==> src/rtl/packed_switch_seq.sv <==
// Frame sequencer for one packed_switch stage: walks a per-beat swap mask, handshakes the
// input stream and re-aligns valid/last with the switch output. Optional PACKED_SWITCH_SEQ_LASTCHK_EN.
module packed_switch_seq #(
   parameter int NUM_BEATS = 20,
   parameter int LATENCY   = 2
) (
   input  logic                 CLK,
   input  logic                 RST_N,
   input  logic                 CFG_WE,
   input  logic [NUM_BEATS-1:0] CFG_MASK,
   input  logic                 START,
   output logic                 BUSY,
   output logic                 DONE,
   input  logic                 I_VALID,
   output logic                 I_READY,
   output logic                 SWITCH_SET,
   output logic                 O_VALID,
   output logic                 O_LAST,
   output logic                 ERR,
   input  logic                 I_LAST
);

   localparam int CW = (NUM_BEATS > 2) ? $clog2(NUM_BEATS) : 1;
   localparam logic [CW-1:0] LAST_BEAT = CW'(NUM_BEATS - 1);

   typedef enum logic [1:0] {S_IDLE, S_RUN, S_DRAIN} state_e;

   state_e               state_q, state_d;
   logic [NUM_BEATS-1:0] mask_q, mask_d;
   logic [CW-1:0]        beat_cnt_q, beat_cnt_d;
   logic [LATENCY-1:0]   vld_q, vld_d, lst_q, lst_d;
   logic                 busy_q, busy_d, done_q, done_d;
   logic                 accept, is_last;

   always_comb begin
      accept     = (state_q == S_RUN) && I_VALID;
      is_last    = (beat_cnt_q == LAST_BEAT);
      state_d    = state_q;
      mask_d     = mask_q;
      beat_cnt_d = beat_cnt_q;
      // Pipe depth equals the switch latency so the tail lines up with O_PORT.
      vld_d[0]   = accept;
      lst_d[0]   = accept && is_last;
      for (int i = 1; i < LATENCY; i++) begin
         vld_d[i] = vld_q[i-1];
         lst_d[i] = lst_q[i-1];
      end
      case (state_q)
         S_IDLE: begin
            beat_cnt_d = '0;
            if (CFG_WE) mask_d = CFG_MASK;
            if (START) state_d = S_RUN;
         end
         S_RUN: begin
            if (accept) begin
               if (is_last) begin
                  beat_cnt_d = '0;
                  state_d    = S_DRAIN;
               end else begin
                  beat_cnt_d = beat_cnt_q + 1'b1;
               end
            end
         end
         S_DRAIN: if (vld_q == '0) state_d = S_IDLE;
         default: state_d = S_IDLE;
      endcase
      busy_d = (state_d != S_IDLE);
      // Raised for the final DRAIN cycle, i.e. the one that moves back to IDLE.
      done_d = (state_d == S_DRAIN) && (vld_d == '0);
   end

   always_ff @(posedge CLK or negedge RST_N) begin
      if (!RST_N) begin
         state_q    <= S_IDLE;
         mask_q     <= '0;
         beat_cnt_q <= '0;
         vld_q      <= '0;
         lst_q      <= '0;
         busy_q     <= 1'b0;
         done_q     <= 1'b0;
      end else begin
         state_q    <= state_d;
         mask_q     <= mask_d;
         beat_cnt_q <= beat_cnt_d;
         vld_q      <= vld_d;
         lst_q      <= lst_d;
         busy_q     <= busy_d;
         done_q     <= done_d;
      end
   end

   assign I_READY    = (state_q == S_RUN);
   assign SWITCH_SET = I_READY ? mask_q[beat_cnt_q] : 1'b0;
   assign O_VALID    = vld_q[LATENCY-1];
   assign O_LAST     = lst_q[LATENCY-1];
   assign BUSY       = busy_q;
   assign DONE       = done_q;

`ifdef PACKED_SWITCH_SEQ_LASTCHK_EN
   logic err_q, err_d;

   always_comb begin
      err_d = err_q || (accept && (I_LAST != is_last));
   end

   always_ff @(posedge CLK or negedge RST_N) begin
      if (!RST_N) err_q <= 1'b0;
      else        err_q <= err_d;
   end

   assign ERR = err_q;
`else
   logic unused_i_last;
   assign unused_i_last = I_LAST;
   assign ERR           = 1'b0;
`endif

endmodule

==> config.mk <==
export PLATFORM = ihp-sg13g2
export DESIGN_NAME = packed_switch_seq
export DESIGN_NICKNAME = d
export VERILOG_FILES = /design/src/rtl/packed_switch_seq.sv
export SDC_FILE = /design/constraint.sdc
export NUM_CORES = 1
export LEC_CHECK = 0
export ABC_AREA = 1
export BUFFER_PORTS_ARGS = -buffer_cell sg13g2_buf_2
export CAP_MARGIN = 20
export CORE_AREA = 25 25 92 128
export CTS_BUF_LIST = sg13g2_buf_8
export CTS_CLUSTER_DIAMETER = 80
export CTS_CLUSTER_SIZE = 7
export DETAILED_ROUTE_END_ITERATION = 6
export DIE_AREA = 0 0 117 153
export PLACE_DENSITY = 0.65
export SYNTH_ARGS = -nofsm -noshare
export SYNTH_HDL_FRONTEND = slang
export SYNTH_SLANG_ARGS = --single-unit
==> constraint.sdc <==
create_clock -name CLK -period 0.9 [get_ports CLK]
set_input_delay 0.09 -clock CLK [delete_from_list [all_inputs] [get_ports CLK]]
set_output_delay 0.09 -clock CLK [all_outputs]
set_load 0.005 [all_outputs]
[After elaboration in Yosys (flattened, before gate mapping)]
Index checks and enable logic that the tools add are counted.
Widths: inputs -> output; s select.
Storage, ports and cells
  input port bits: 26
  output and inout port bits: 7
  register bits after elaboration: 33
  logic and storage cells: 35
Operators by class
  reduce and logical (&&, ||, !) cells: 10
  add/sub/neg operators: 1
  $lt $le $gt $ge: 1
  equal/unequal tests: 5
  mux-type cells: 11
Operators by type and width (number)
  $mux 5: 2
  $pmux 5 s2: 1
  $mux 2: 4
  $logic_not 2->1: 3
  $lt 5x6->1 const B: 1
  $pmux 2 s3: 1
  $add 5x1->5 const B: 1
  $bmux 1 s5: 1
  $eq 5x5->1 const B: 1
  $eq 2x2->1 const B: 2
  $reduce_and 2->1: 2
  $reduce_bool 2->1: 2
  $logic_and 1x1->1: 3
  $eq 2x1->1 const B: 1
  $mux 1: 2
  $ne 2x1->1 const B: 1

[Depth between registers and ports, before layout]
Gate-level depths: netlist (run 1).
  depth in word-level cells: 6
  gate-level depth with buffers: 8
  mapped depth without buffers: 8

[Least setup slack after synthesis (run 1)]
No wires, ideal clock.
  path kind: register to output
  start: register beat_cnt_q[2]
  end: output SWITCH_SET
  stages on the path, launching flop included: 9
  slack: 130 ps
  required time: 810 ps
  path buffers: 1
  arrival: 680 ps
  cell sequence: dfrbpq_1 buf_16 nand2_2 nand3_1 nand3_1 nand3_1 nand2_1 nand2_1 a21oi_1
Between the ends
  cells in the longest elaborated chain, start to end: 3
Ends and longest elaborated chain
  start: declaration: RTL line 30  | logic [CW-1:0] beat_cnt_q, beat_cnt_d;
  start signal: assignment: RTL line 84  | beat_cnt_q <= beat_cnt_d;
  $bmux 1 s5: RTL line 93  | assign SWITCH_SET = I_READY ? mask_q[beat_cnt_q] : 1'b0;
  $mux 1 (implied by the code): RTL line 93
  $mux 1: RTL line 93
  end: declaration: RTL line 16  | output logic SWITCH_SET,
No other way between the ends. The select of a mux whose other input is x is not followed.

[Final worst setup path (run 1)]
Same ends and word-level chain as after synthesis.

==> impl_metrics.prom, run 1 <==
# TYPE chip_impl_metric gauge
chip_impl_info{name="run_status",value="finished, violations left"} 1
chip_impl_info{name="violations_in_the_final_reports",value="negative setup slack"} 1
chip_impl_info{name="ctsRootBufferMaster",value="buf_8"} 1
chip_impl_info{name="critical_path.cell_chain",value="buf_2, nand2_2, nand3_1, nand3_1, nand3_1, nand2_1, nand2_1, a21oi_1, buf_2"} 1
chip_impl_info{name="start_kind",value="flip-flop"} 1
chip_impl_metric{name="layout-drive-gt1-share",unit=""} 0.348
chip_impl_metric{name="slew_limit_headroom",unit=""} 0.922
chip_impl_metric{name="syn_area_cell",unit="sq um"} 17.2
chip_impl_metric{name="cts_made_buffers",unit=""} 9
chip_impl_metric{name="combinationalPowerShare",unit=""} 0.267
chip_impl_info{name="worstHoldPathType",value="in -> reg"} 1
chip_impl_metric{name="clock_skew",unit="ps"} 3.25
chip_impl_metric{name="grt_max_degree",unit=""} 9
chip_impl_metric{name="design_area",unit="sq um"} 3580
chip_impl_metric{name="internal-power",unit="uW"} 4240
chip_impl_metric{name="syn-instance-count",unit=""} 168
chip_impl_metric{name="cpPeakStageDelay",unit="ps"} 210
chip_impl_info{name="worstSetupEndpointType",value="output port"} 1
chip_impl_metric{name="final.min_clock_period",unit="ps"} 1080
chip_impl_metric{name="dr.pass1.iters",unit=""} 4
chip_impl_metric{name="chipHeight",unit="microns"} 153
chip_impl_metric{name="clk_latency",unit="ps"} 170
chip_impl_metric{name="routed-via-count",unit=""} 1247
chip_impl_metric{name="fanout_violations",unit=""} 0
chip_impl_metric{name="start_util",unit=""} 0.444
chip_impl_info{name="path_class",value="reg -> out"} 1
chip_impl_metric{name="placeableCoreArea",unit="sq um"} 6510
chip_impl_metric{name="switching_share",unit=""} 0.245
chip_impl_info{name="critPathSlowestCell",value="dfrbpq_2"} 1
chip_impl_metric{name="final_worst_slack",unit="ps"} -178
chip_impl_info{name="path_delay_family",value="simple AND/OR/NAND/NOR gates"} 1
chip_impl_metric{name="drt-initial-drc-count",unit=""} 83
chip_impl_metric{name="tightest_slew",unit="ps"} 195
chip_impl_metric{name="initial_antenna_violation_count",unit=""} 0
chip_impl_metric{name="timing.critical_path.buf_inv",unit=""} 2
chip_impl_metric{name="setup_viol",unit=""} 3
chip_impl_metric{name="drt.antenna.violating_nets",unit=""} 0
chip_impl_metric{name="vdd_ir_drop_max",unit="mV"} 18.3
chip_impl_info{name="rsz_0062_raised_after_global_routing",value="yes"} 1
chip_impl_metric{name="final.period_utilization",unit=""} 1.20
chip_impl_metric{name="clk_pin_slew_worst_paths",unit="ps"} 30
chip_impl_metric{name="fmaxAchievable",unit="MHz"} 928
chip_impl_metric{name="total_power",unit="uW"} 5620
chip_impl_metric{name="layout-area-overhead-vs-synth",unit="%"} 23.9
chip_impl_metric{name="tritoncts_num_sinks",unit=""} 33
chip_impl_metric{name="synthDistinctLibCells",unit=""} 23
chip_impl_metric{name="htreeDepth",unit=""} 3
chip_impl_info{name="cpMostUsedCell",value="nand3_1"} 1
chip_impl_metric{name="ios",unit=""} 33
chip_impl_metric{name="vias_per_cell",unit=""} 5.35
chip_impl_metric{name="drv.max_cap_violation_count",unit=""} 0
chip_impl_metric{name="drt-wirelength-per-cell",unit="microns"} 22.5
chip_impl_metric{name="power_per_cell_area",unit="nW/um^2"} 1570
chip_impl_metric{name="place_area",unit="sq um"} 3270
chip_impl_metric{name="drc",unit=""} 0
chip_impl_metric{name="finalMaxSlewViolations",unit=""} 0
chip_impl_metric{name="total_leakage_power",unit="uW"} 0.203
chip_impl_info{name="tritoncts_clock_tree",value="done"} 1
chip_impl_metric{name="nNetsFinal",unit=""} 254
chip_impl_metric{name="hold_violations",unit=""} 0
chip_impl_metric{name="cp.required",unit="ps"} 810
chip_impl_metric{name="data_arrival_time_of_the_worst_path",unit="ps"} 990
chip_impl_metric{name="syn_nets",unit=""} 194
chip_impl_metric{name="core.rowCount",unit=""} 26
chip_impl_metric{name="cts.hold.buffers_added",unit=""} 0
chip_impl_metric{name="clk_path_buf_depth",unit=""} 2
chip_impl_metric{name="totalWireLength",unit="mm"} 5.25
chip_impl_metric{name="synth_seq_area_share",unit=""} 0.559
chip_impl_metric{name="cp_max_fo",unit=""} 5
chip_impl_metric{name="gp_routability_congestion",unit=""} 0.501
chip_impl_metric{name="antennaDiodeCount",unit=""} 0
chip_impl_metric{name="tapCellCount",unit=""} 0
chip_impl_metric{name="track_usage",unit=""} 0.0438
chip_impl_metric{name="syn_area",unit="sq um"} 2890
chip_impl_metric{name="preCtsSetupSlack",unit="ps"} -25.0
chip_impl_metric{name="port-buffer-count",unit=""} 30
chip_impl_metric{name="floorplan.die_area",unit="sq um"} 17900
chip_impl_metric{name="ys_ff_latch",unit=""} 33
chip_impl_metric{name="vias_in_the_first_global_route",unit=""} 1340
chip_impl_metric{name="p_sw",unit="uW"} 1370
chip_impl_metric{name="globalRouteOverflowTotal",unit=""} 0
chip_impl_metric{name="p_clk_frac",unit=""} 0.209
chip_impl_metric{name="yosysWarnings",unit=""} 1
chip_impl_metric{name="power.sequential.fraction",unit=""} 0.524
chip_impl_metric{name="die_w",unit="microns"} 117
chip_impl_metric{name="grt_first_pass_wirelength",unit="mm"} 8.54
chip_impl_metric{name="post-dp-hpwl",unit="mm"} 4.03
## cell usage after synthesis
cell	number	share of area
a21o_1	1	0.0044
buf_4	1	0.0050
nand2_2	5	0.019
a21oi_2	3	0.015
nor3_1	3	0.0094
a21oi_1	15	0.047
nand4_1	1	0.0038
nand3_1	13	0.041
dfrbpq_1	33	0.56
tielo	1	0.0025
inv_2	6	0.015
nor2_1	15	0.038
nand2_1	14	0.035
inv_4	3	0.011
inv_1	18	0.034
nand2b_1	8	0.025
mux2_1	10	0.063
nor2b_1	2	0.0063
nor2_2	7	0.026
o21ai_1	2	0.0063
buf_1	3	0.0075
a22oi_1	3	0.011
buf_16	1	0.016
## registers in the layout, indices dropped and copies added, names as in the netlist
| register | cells |
|---|---|
| BUSY | 1 |
| beat_cnt_q | 5 |
| lst_q | 2 |
| DONE | 1 |
| vld_q | 2 |
| state_q | 2 |
| mask_q | 20 |
## cells by family (layout without fill, tap and decap cells)
group / Yosys count / count (layout) / share of synthesized area
mux: 10 / 10 / 0.0627
buf+inv: 32 / 97 / 0.0885
simple gates: 68 / 68 / 0.203
other cells: 1 / 1 / 0.00251
compound gates: 24 / 24 / 0.0840
flops: 33 / 33 / 0.559
## power by group through the flow
stage	logic, uW	registers (uW)	clock network, uW
4_1_cts	1470	2950	1190
6_report	1500	2940	1170
3_5_place_dp	1420	2940	0
2_1_floorplan	1050	2900	0
5_1_grt	1710	2990	1270
3_3_place_gp	1400	2930	0
## path summary, 6_finish.rpt
kind                                            from                endpoint  slack [ps]  depth (start not counted)
max                        beat_cnt_q[2]$_DFFE_PN0P_              SWITCH_SET        -180                          9
min                                          I_VALID      vld_q[0]$_DFF_PN0_         100                          3
max reg2reg                beat_cnt_q[2]$_DFFE_PN0P_          BUSY$_DFF_PN0_         -20                          8
min reg2reg                       lst_q[0]$_DFF_PN0_      lst_q[1]$_DFF_PN0_         190                          0
max in group asynchronous                      RST_N    state_q[1]$_DFF_PN0_         480                          2
min in group asynchronous                      RST_N  mask_q[17]$_DFFE_PN0P_         170                          1
## final cells by class
cell class                 count  area (sq um)
timing repair buffer          54           488
multi-input combinational    102          1030
tie                            1          7.26
sequential                    33          1620
clock inverter                 7          38.1
clock buffer                   9           212
fill                         380          2930
inverter                      27           181
## worst min-delay path: stages
cell and delay (ps):
buf_2 70, inv_4 30, nor2_2 40
## cells in the final DEF (no fill, tap or decap), drive strengths merged
cell type and count:
a21o 1, a21oi 18, a22oi 3, buf 63, dfrbpq 33, inv 34
mux2 10, nand2 19, nand2b 8, nand3 13, nand4 1, nor2 22
nor2b 2, nor3 3, o21ai 2, tielo 1
## per-layer routing
metal	GRT usage	wire length [microns]	vias to the layer above	share of wire
Metal1	-	-	693	-
Metal2	0.117	3040	531	0.58
Metal3	0.0646	2080	23	0.40
Metal4	0	132	0	0.025
Metal5	0	0	-	0
## stage by stage
step / TNS, ps / hold slack [ps] / util / std cells
after floorplan: 0 / 182 / - / 168
after global placement: -62.9 / 184 / 0.503 / 216
after detailed placement: -67.0 / 184 / 0.503 / 216
after CTS: -191 / 90.6 / 0.545 / 232
after global routing: -555 / 93.8 / 0.550 / 233
final: -203 / 95.6 / 0.550 / 233
## what timing repair did
item                                    in CTS  in global routing
setup buffers                                0                  2
pin swaps                                    0                  2
hold endpoints to repair                     0                  0
gates resized for setup                      9                  5
endpoints found under the setup margin       5                  8
Power figures use the tool's default switching activity.
==> inputs of run 2 (changes only) <==
- clock period: 0.9 -> 1.25 ns (I/O delays scaled with it)
==> run 2 against run 1 <==
The flow now finishes without violations. Clock skew about the same. Sequential share of layout area is 2.1 points higher. Critical path depth did not move. Critical path type unchanged. Critical endpoint unchanged.
==> impl_metrics.prom, run 2 (synthesized netlist as in run 1, its figures left out) <==
# TYPE chip_impl_metric gauge
chip_impl_info{name="run_status",value="complete, no violations"} 1
chip_impl_info{name="largestRegisters",value="mask_q: 20 flops, beat_cnt_q: 5 flops"} 1
chip_impl_metric{name="drt-metal2-wl",unit="mm"} 3.04
chip_impl_metric{name="cpPeakStageDelay",unit="ps"} 250
chip_impl_metric{name="data_arrival_time_of_the_worst_path",unit="ps"} 1040
chip_impl_metric{name="antennaDiodeCount",unit=""} 0
chip_impl_metric{name="layout-drive-gt1-share",unit=""} 0.306
chip_impl_metric{name="die_w",unit="microns"} 117
chip_impl_metric{name="drt-wirelength-per-cell",unit="microns"} 24.1
chip_impl_info{name="largest_register",value="mask_q"} 1
chip_impl_info{name="rsz_0062_raised_after_global_routing",value="no"} 1
chip_impl_metric{name="port-buffer-count",unit=""} 30
chip_impl_metric{name="total_leakage_power",unit="uW"} 0.210
chip_impl_metric{name="tightest_slew",unit="ps"} 258
chip_impl_metric{name="htreeDepth",unit=""} 3
chip_impl_metric{name="dr.pass1.iters",unit=""} 4
chip_impl_metric{name="ios",unit=""} 33
chip_impl_metric{name="cts_made_buffers",unit=""} 9
chip_impl_metric{name="p_clk_frac",unit=""} 0.217
chip_impl_metric{name="vdd_ir_drop_max",unit="mV"} 7.44
chip_impl_metric{name="switching_share",unit=""} 0.250
chip_impl_metric{name="timing.critical_path.buf_inv",unit=""} 2
chip_impl_info{name="worstSetupEndpointType",value="output port"} 1
chip_impl_metric{name="place_inst",unit=""} 203
chip_impl_metric{name="combinationalPowerShare",unit=""} 0.241
chip_impl_metric{name="slew_limit_headroom",unit=""} 0.897
chip_impl_metric{name="setup_viol",unit=""} 0
chip_impl_metric{name="clk_path_buf_depth",unit=""} 2
chip_impl_metric{name="multiInputGateArea",unit="sq um"} 1010
chip_impl_metric{name="initial_antenna_violation_count",unit=""} 0
chip_impl_metric{name="wl_metal3",unit="mm"} 2.15
chip_impl_info{name="critPathSlowestCell",value="dfrbpq_2"} 1
chip_impl_metric{name="final.period_utilization",unit=""} 0.935
chip_impl_metric{name="design_area",unit="sq um"} 3420
chip_impl_metric{name="place_area",unit="sq um"} 3160
chip_impl_metric{name="largest_register_ff_count",unit=""} 20
chip_impl_info{name="path_class",value="reg -> out"} 1
chip_impl_metric{name="start_util",unit=""} 0.444
chip_impl_metric{name="drt-initial-drc-count",unit=""} 58
chip_impl_metric{name="chipHeight",unit="microns"} 153
chip_impl_info{name="critical_path.cell_chain",value="buf_4, nand2_2, nand3_1, nand3_1, nand3_1, nand2_1, nand2_1, a21oi_1, buf_2"} 1
chip_impl_metric{name="layout.area.seq",unit="sq um"} 1620
chip_impl_metric{name="clk_pin_slew_worst_paths",unit="ps"} 30
chip_impl_metric{name="globalRouteOverflowTotal",unit=""} 0
chip_impl_metric{name="track_usage",unit=""} 0.0438
chip_impl_info{name="path_delay_family",value="simple AND/OR/NAND/NOR gates"} 1
chip_impl_metric{name="cp_max_fo",unit=""} 8
chip_impl_info{name="ctsRootBufferMaster",value="buf_8"} 1
chip_impl_metric{name="placeableCoreArea",unit="sq um"} 6510
chip_impl_metric{name="metal4RoutedLength",unit="microns"} 94
chip_impl_metric{name="core.rowCount",unit=""} 26
chip_impl_metric{name="routed-via-count",unit=""} 1227
chip_impl_metric{name="internal-power",unit="uW"} 2960
chip_impl_metric{name="post_layout_nonfiller_instances",unit=""} 219
chip_impl_info{name="start_kind",value="flip-flop"} 1
chip_impl_metric{name="fmaxAchievable",unit="MHz"} 855
chip_impl_metric{name="grt_first_pass_wirelength",unit="mm"} 8.45
chip_impl_metric{name="tapCellCount",unit=""} 0
chip_impl_info{name="tritoncts_clock_tree",value="done"} 1
chip_impl_metric{name="vias_in_the_first_global_route",unit=""} 1303
chip_impl_metric{name="p_sw",unit="uW"} 988
chip_impl_metric{name="final_worst_slack",unit="ps"} 80.9
chip_impl_metric{name="power_per_cell_area",unit="nW/um^2"} 1150
chip_impl_metric{name="totalWireLength",unit="mm"} 5.29
chip_impl_metric{name="hold_violations",unit=""} 0
chip_impl_metric{name="final_sum_of_negative_setup_slack",unit="ps"} 0
chip_impl_info{name="worstHoldPathType",value="in -> reg"} 1
chip_impl_info{name="cpMostUsedCell",value="nand3_1"} 1
chip_impl_metric{name="drv.max_cap_violation_count",unit=""} 0
chip_impl_metric{name="final.min_clock_period",unit="ps"} 1170
chip_impl_metric{name="drt.antenna.violating_nets",unit=""} 0
chip_impl_metric{name="finalMaxSlewViolations",unit=""} 0
chip_impl_metric{name="power.sequential.fraction",unit=""} 0.542
chip_impl_metric{name="clock_skew",unit="ps"} 3.62
chip_impl_metric{name="vias_per_cell",unit=""} 5.60
chip_impl_metric{name="n_fill_cell",unit=""} 394
chip_impl_metric{name="gp_routability_congestion",unit=""} 0.499
chip_impl_metric{name="cp.required",unit="ps"} 1120
chip_impl_metric{name="clk_latency",unit="ps"} 170
chip_impl_metric{name="layout-area-overhead-vs-synth",unit="%"} 18.3
chip_impl_info{name="final_cell_mix",value="31 x dfrbpq_1, 31 x buf_2, 25 x inv_1, 15 x nor2_1, 15 x a21oi_1"} 1
chip_impl_metric{name="floorplan.die_area",unit="sq um"} 17900
chip_impl_metric{name="nNetsFinal",unit=""} 240
chip_impl_metric{name="drc",unit=""} 0
chip_impl_metric{name="preCtsSetupSlack",unit="ps"} 166
chip_impl_metric{name="grt_max_degree",unit=""} 9
chip_impl_metric{name="post-dp-hpwl",unit="mm"} 4.21
chip_impl_metric{name="fanout_violations",unit=""} 0
chip_impl_metric{name="tritoncts_num_sinks",unit=""} 33
chip_impl_metric{name="buffer_count_from_post_cts_setup_fixing",unit=""} 0
run 2: cell types whose count changed in the layout (fill, tap and decap cells not counted), sizes merged:
| cell | before | now |
|---|---|---|
| buf | 63 | 49 |
run 2: cell type report:
type | count | share of cell area
Clock buffer | 9 | 0.0620
Tie cell | 1 | 0.00212
Sequential cell | 33 | 0.473
Inverter | 27 | 0.0520
Clock inverter | 7 | 0.0111
Multi-Input combinational cell | 102 | 0.296
Timing Repair Buffer | 40 | 0.103
run 2: per-stage QoR:
stage | hold WS, ps | util | total power [uW]
global route | 124 | 0.526 | 4170
global placement | 185 | 0.485 | 3030
floorplan | 184 | - | 2840
detailed placement | 191 | 0.485 | 3080
CTS | 125 | 0.524 | 3950
finish | 131 | 0.526 | 3950
run 2: worst paths after layout:
kind	from	endpoint	slack [ps]	cells past startpoint
max	beat_cnt_q[2]$_DFFE_PN0P_	SWITCH_SET	80	9
min	I_VALID	vld_q[0]$_DFF_PN0_	130	3
max reg2reg	state_q[0]$_DFF_PN0_	mask_q[9]$_DFFE_PN0P_	220	4
min reg2reg	lst_q[0]$_DFF_PN0_	lst_q[1]$_DFF_PN0_	200	0
max in group asynchronous	RST_N	mask_q[6]$_DFFE_PN0P_	770	2
min in group asynchronous	RST_N	mask_q[5]$_DFFE_PN0P_	180	1
run 2: worst reg2reg max path, stage by stage (launching register included):
cell and delay (ps):
dfrbpq_1 230, nor2_2 80, nand2_1 230, buf_2 210, mux2_1 160
run 2: power by group through the flow:
stage / clock, uW / sequential, uW / combinational, uW
floorplan: 0 / 2090 / 756
global placement: 0 / 2140 / 898
detailed placement: 0 / 2150 / 936
CTS: 865 / 2140 / 945
global route: 918 / 2180 / 1070
finish: 857 / 2140 / 950
run 2: timing repair:
action,4_1_cts,5_1_grt
resized for setup,1,3
gates cloned,0,0
pin swaps,0,0
hold buffers,0,0
setup endpoints to repair,1,1
run 2: per-layer routing:
metal | vias to the layer above | part of all wire | track usage
Metal4 | 0 | 0.018 | 0
Metal1 | 666 | - | -
Metal3 | 14 | 0.41 | 0.0614
Metal5 | - | 0 | 0
Metal2 | 547 | 0.58 | 0.121
==> inputs of run 3 (changes only) <==
==> constraint.sdc (replaced) <==
create_clock -name CLK -period 1.25 [get_ports CLK]
set_input_delay 0.0625 -clock CLK [delete_from_list [all_inputs] [get_ports CLK]]
set_output_delay 0.0625 -clock CLK [all_outputs]
set_load 0.005 [all_outputs]
==> run 3 against run 2 <==
Non-clock buffer count unchanged. Register-to-register slack about the same. Routed wire length fell by 0.30%. Die area stayed put. Clock power down 0.7%. Cell area decreased by 0.27%. Sequential power hardly changed. Global-route usage shrank 0.12 points. Highest routed layer is now Metal5. First-iteration DRC count increased by 1.7%. Maximum frequency rose by 3.7%. Combinational power shrank 2%. Clock skew shrank 2.2 ps.
==> impl_metrics.prom, run 3 (synthesized netlist as in run 1, its figures left out) <==
# TYPE chip_impl_metric gauge
chip_impl_info{name="run_status",value="complete, no violations"} 1
chip_impl_metric{name="drt-metal2-wl",unit="mm"} 3.09
chip_impl_metric{name="grt_first_pass_wirelength",unit="mm"} 8.25
chip_impl_metric{name="tapCellCount",unit=""} 0
chip_impl_metric{name="largest_register_ff_count",unit=""} 20
chip_impl_metric{name="clock_skew",unit="ps"} 1.46
chip_impl_metric{name="power_per_cell_area",unit="nW/um^2"} 1150
chip_impl_metric{name="track_usage",unit=""} 0.0426
chip_impl_metric{name="metal3_usage",unit=""} 0.0618
chip_impl_info{name="largest_register",value="mask_q"} 1
chip_impl_metric{name="layout-area-overhead-vs-synth",unit="%"} 18.0
chip_impl_metric{name="vias_in_the_first_global_route",unit=""} 1268
chip_impl_metric{name="final_worst_hold_slack",unit="ps"} 64.3
chip_impl_info{name="path_class",value="reg -> out"} 1
chip_impl_metric{name="nNetsFinal",unit=""} 240
chip_impl_metric{name="total_leakage_power",unit="uW"} 0.211
chip_impl_metric{name="vdd_ir_drop_max",unit="mV"} 12.0
chip_impl_metric{name="initial_antenna_violation_count",unit=""} 0
chip_impl_metric{name="die_w",unit="microns"} 117
chip_impl_metric{name="tightest_slew",unit="ps"} 253
chip_impl_metric{name="clk_latency",unit="ps"} 170
chip_impl_info{name="ctsRootBufferMaster",value="buf_8"} 1
chip_impl_info{name="timing.rr.end",value="mask_q[14]$_DFFE_PN0P_"} 1
chip_impl_metric{name="fmaxAchievable",unit="MHz"} 887
chip_impl_metric{name="drc",unit=""} 0
chip_impl_info{name="start_kind",value="flip-flop"} 1
chip_impl_metric{name="grt_max_degree",unit=""} 9
chip_impl_metric{name="drt-wirelength-per-cell",unit="microns"} 24.1
chip_impl_info{name="largestRegisters",value="mask_q: 20 flops, beat_cnt_q: 5 flops"} 1
chip_impl_metric{name="cp.required",unit="ps"} 1190
chip_impl_info{name="tritoncts_clock_tree",value="done"} 1
chip_impl_metric{name="htreeDepth",unit=""} 3
chip_impl_metric{name="floorplan.die_area",unit="sq um"} 17900
chip_impl_metric{name="data_arrival_time_of_the_worst_path",unit="ps"} 1070
chip_impl_metric{name="post-dp-hpwl",unit="mm"} 4.17
chip_impl_metric{name="wl_metal3",unit="mm"} 2.13
chip_impl_metric{name="groute.layer.metal2.usage",unit=""} 0.115
chip_impl_metric{name="routed-via-count",unit=""} 1208
chip_impl_metric{name="fanout_violations",unit=""} 0
chip_impl_info{name="r2r-start",value="state_q[0]$_DFF_PN0_"} 1
chip_impl_metric{name="multiInputGateArea",unit="sq um"} 1010
chip_impl_metric{name="port-buffer-count",unit=""} 30
chip_impl_metric{name="final.period_utilization",unit=""} 0.902
chip_impl_metric{name="post_layout_nonfiller_instances",unit=""} 219
chip_impl_metric{name="cts_made_buffers",unit=""} 9
chip_impl_metric{name="hold_depth",unit=""} 3
chip_impl_metric{name="gp_routability_congestion",unit=""} 0.496
chip_impl_metric{name="ios",unit=""} 33
chip_impl_metric{name="globalRouteOverflowTotal",unit=""} 0
chip_impl_metric{name="cp_max_fo",unit=""} 7
chip_impl_metric{name="ff2ff_path_depth",unit=""} 4
chip_impl_info{name="grt-busiest-layer",value="Metal2"} 1
chip_impl_metric{name="hold_violations",unit=""} 0
chip_impl_metric{name="vias_per_cell",unit=""} 5.52
chip_impl_metric{name="tritoncts_num_sinks",unit=""} 33
chip_impl_metric{name="clk_pin_slew_worst_paths",unit="ps"} 30
chip_impl_info{name="worstHoldPathType",value="in -> reg"} 1
chip_impl_metric{name="regToRegSetupSlack",unit="ps"} 220
chip_impl_info{name="final_cell_mix",value="33 x buf_2, 32 x dfrbpq_1, 25 x inv_1, 15 x nor2_1, 15 x a21oi_1"} 1
chip_impl_metric{name="drt-initial-drc-count",unit=""} 59
chip_impl_metric{name="final_worst_slack",unit="ps"} 122
chip_impl_metric{name="drv.max_cap_violation_count",unit=""} 0
chip_impl_metric{name="final_sum_of_negative_setup_slack",unit="ps"} 0
chip_impl_metric{name="preCtsSetupSlack",unit="ps"} 216
chip_impl_metric{name="metal4RoutedLength",unit="microns"} 49
chip_impl_metric{name="finalMaxSlewViolations",unit=""} 0
chip_impl_metric{name="grt_util_metal4",unit=""} 0
chip_impl_metric{name="slew_limit_headroom",unit=""} 0.899
chip_impl_metric{name="post-route-util",unit=""} 0.524
chip_impl_metric{name="n_fill_cell",unit=""} 388
chip_impl_metric{name="final.min_clock_period",unit="ps"} 1130
chip_impl_metric{name="totalWireLength",unit="mm"} 5.27
chip_impl_metric{name="dr.pass1.iters",unit=""} 4
chip_impl_metric{name="place_inst",unit=""} 203
chip_impl_info{name="hold_start",value="I_VALID"} 1
chip_impl_metric{name="layout.area.seq",unit="sq um"} 1620
chip_impl_metric{name="antennaDiodeCount",unit=""} 0
chip_impl_info{name="sink_of_the_worst_hold_path",value="vld_q[0]$_DFF_PN0_"} 1
chip_impl_metric{name="drt.antenna.violating_nets",unit=""} 0
chip_impl_metric{name="layout-drive-gt1-share",unit=""} 0.306
chip_impl_info{name="rsz_0062_raised_after_global_routing",value="no"} 1
chip_impl_metric{name="clk_path_buf_depth",unit=""} 2
chip_impl_info{name="cp-startpoint",value="beat_cnt_q[1]$_DFFE_PN0P_"} 1
chip_impl_info{name="final_common_cell",value="buf_2"} 1
chip_impl_metric{name="chipHeight",unit="microns"} 153
chip_impl_metric{name="setup_viol",unit=""} 0
chip_impl_info{name="worstSetupEndpointType",value="output port"} 1
chip_impl_metric{name="placeableCoreArea",unit="sq um"} 6510
chip_impl_metric{name="core.rowCount",unit=""} 26
chip_impl_metric{name="start_util",unit=""} 0.444
-- run 3: cell count changes in the layout (fill, tap and decap cells not counted) --
cell	before	now
inv_4	4	3
buf_2	31	33
buf_4	1	0
buf_1	8	7
inv_2	5	6
dfrbpq_2	2	1
dfrbpq_1	31	32
-- run 3: how the worst max path moves through the flow --
stage                           endpoint  slack [ps]  cells after the start
2_1_floorplan  beat_cnt_q[4]$_DFFE_PN0P_         490                      6
3_3_place_gp                  SWITCH_SET         230                      9
3_5_place_dp      mask_q[17]$_DFFE_PN0P_         220                      4
4_1_cts                       SWITCH_SET          60                      9
5_1_grt                       SWITCH_SET          10                      9
6_report                      SWITCH_SET         120                      9
-- run 3: layout make-up --
| type | instances | area share |
|---|---|---|
| Sequential cell | 33 | 0.474 |
| Multi-Input combinational cell | 102 | 0.297 |
| Timing Repair Buffer | 40 | 0.103 |
| Clock buffer | 9 | 0.0622 |
| Inverter | 27 | 0.0510 |
| Clock inverter | 7 | 0.0112 |
| Tie cell | 1 | 0.00213 |
-- run 3: repair_timing --
action,CTS,global route
endpoints found under the hold margin,0,0
endpoints found under the setup margin,0,1
hold buffers,0,0
resized for setup,0,1
setup buffers,0,0
-- run 3: stage by stage --
step                      instance area (sq um)  total power (uW)
final                                      3410              3920
after global routing                       3410              4140
after CTS                                  3410              3940
after detailed placement                   3160              3080
after global placement                     3160              3030
after floorplan                            2890              2840
-- run 3: worst max-delay path: stages, from the launching register on --
cell	delay, ps
dfrbpq_1	270
inv_2	120
a21oi_2	80
nand2_1	50
nand3_1	40
nand3_1	80
nand2_1	50
nand2_1	60
a21oi_1	70
buf_2	90
-- run 3: metal layers --
metal,part of all wire,vias to the layer above
Metal1,-,663
Metal2,0.59,525
Metal3,0.40,18
Metal4,0.0093,2
Metal5,0.00038,-
-- run 3: power breakdown --
group,internal (uW),switching [uW]
Combinational,430,503
Sequential,1970,164
Clock,544,306
Total,2950,973
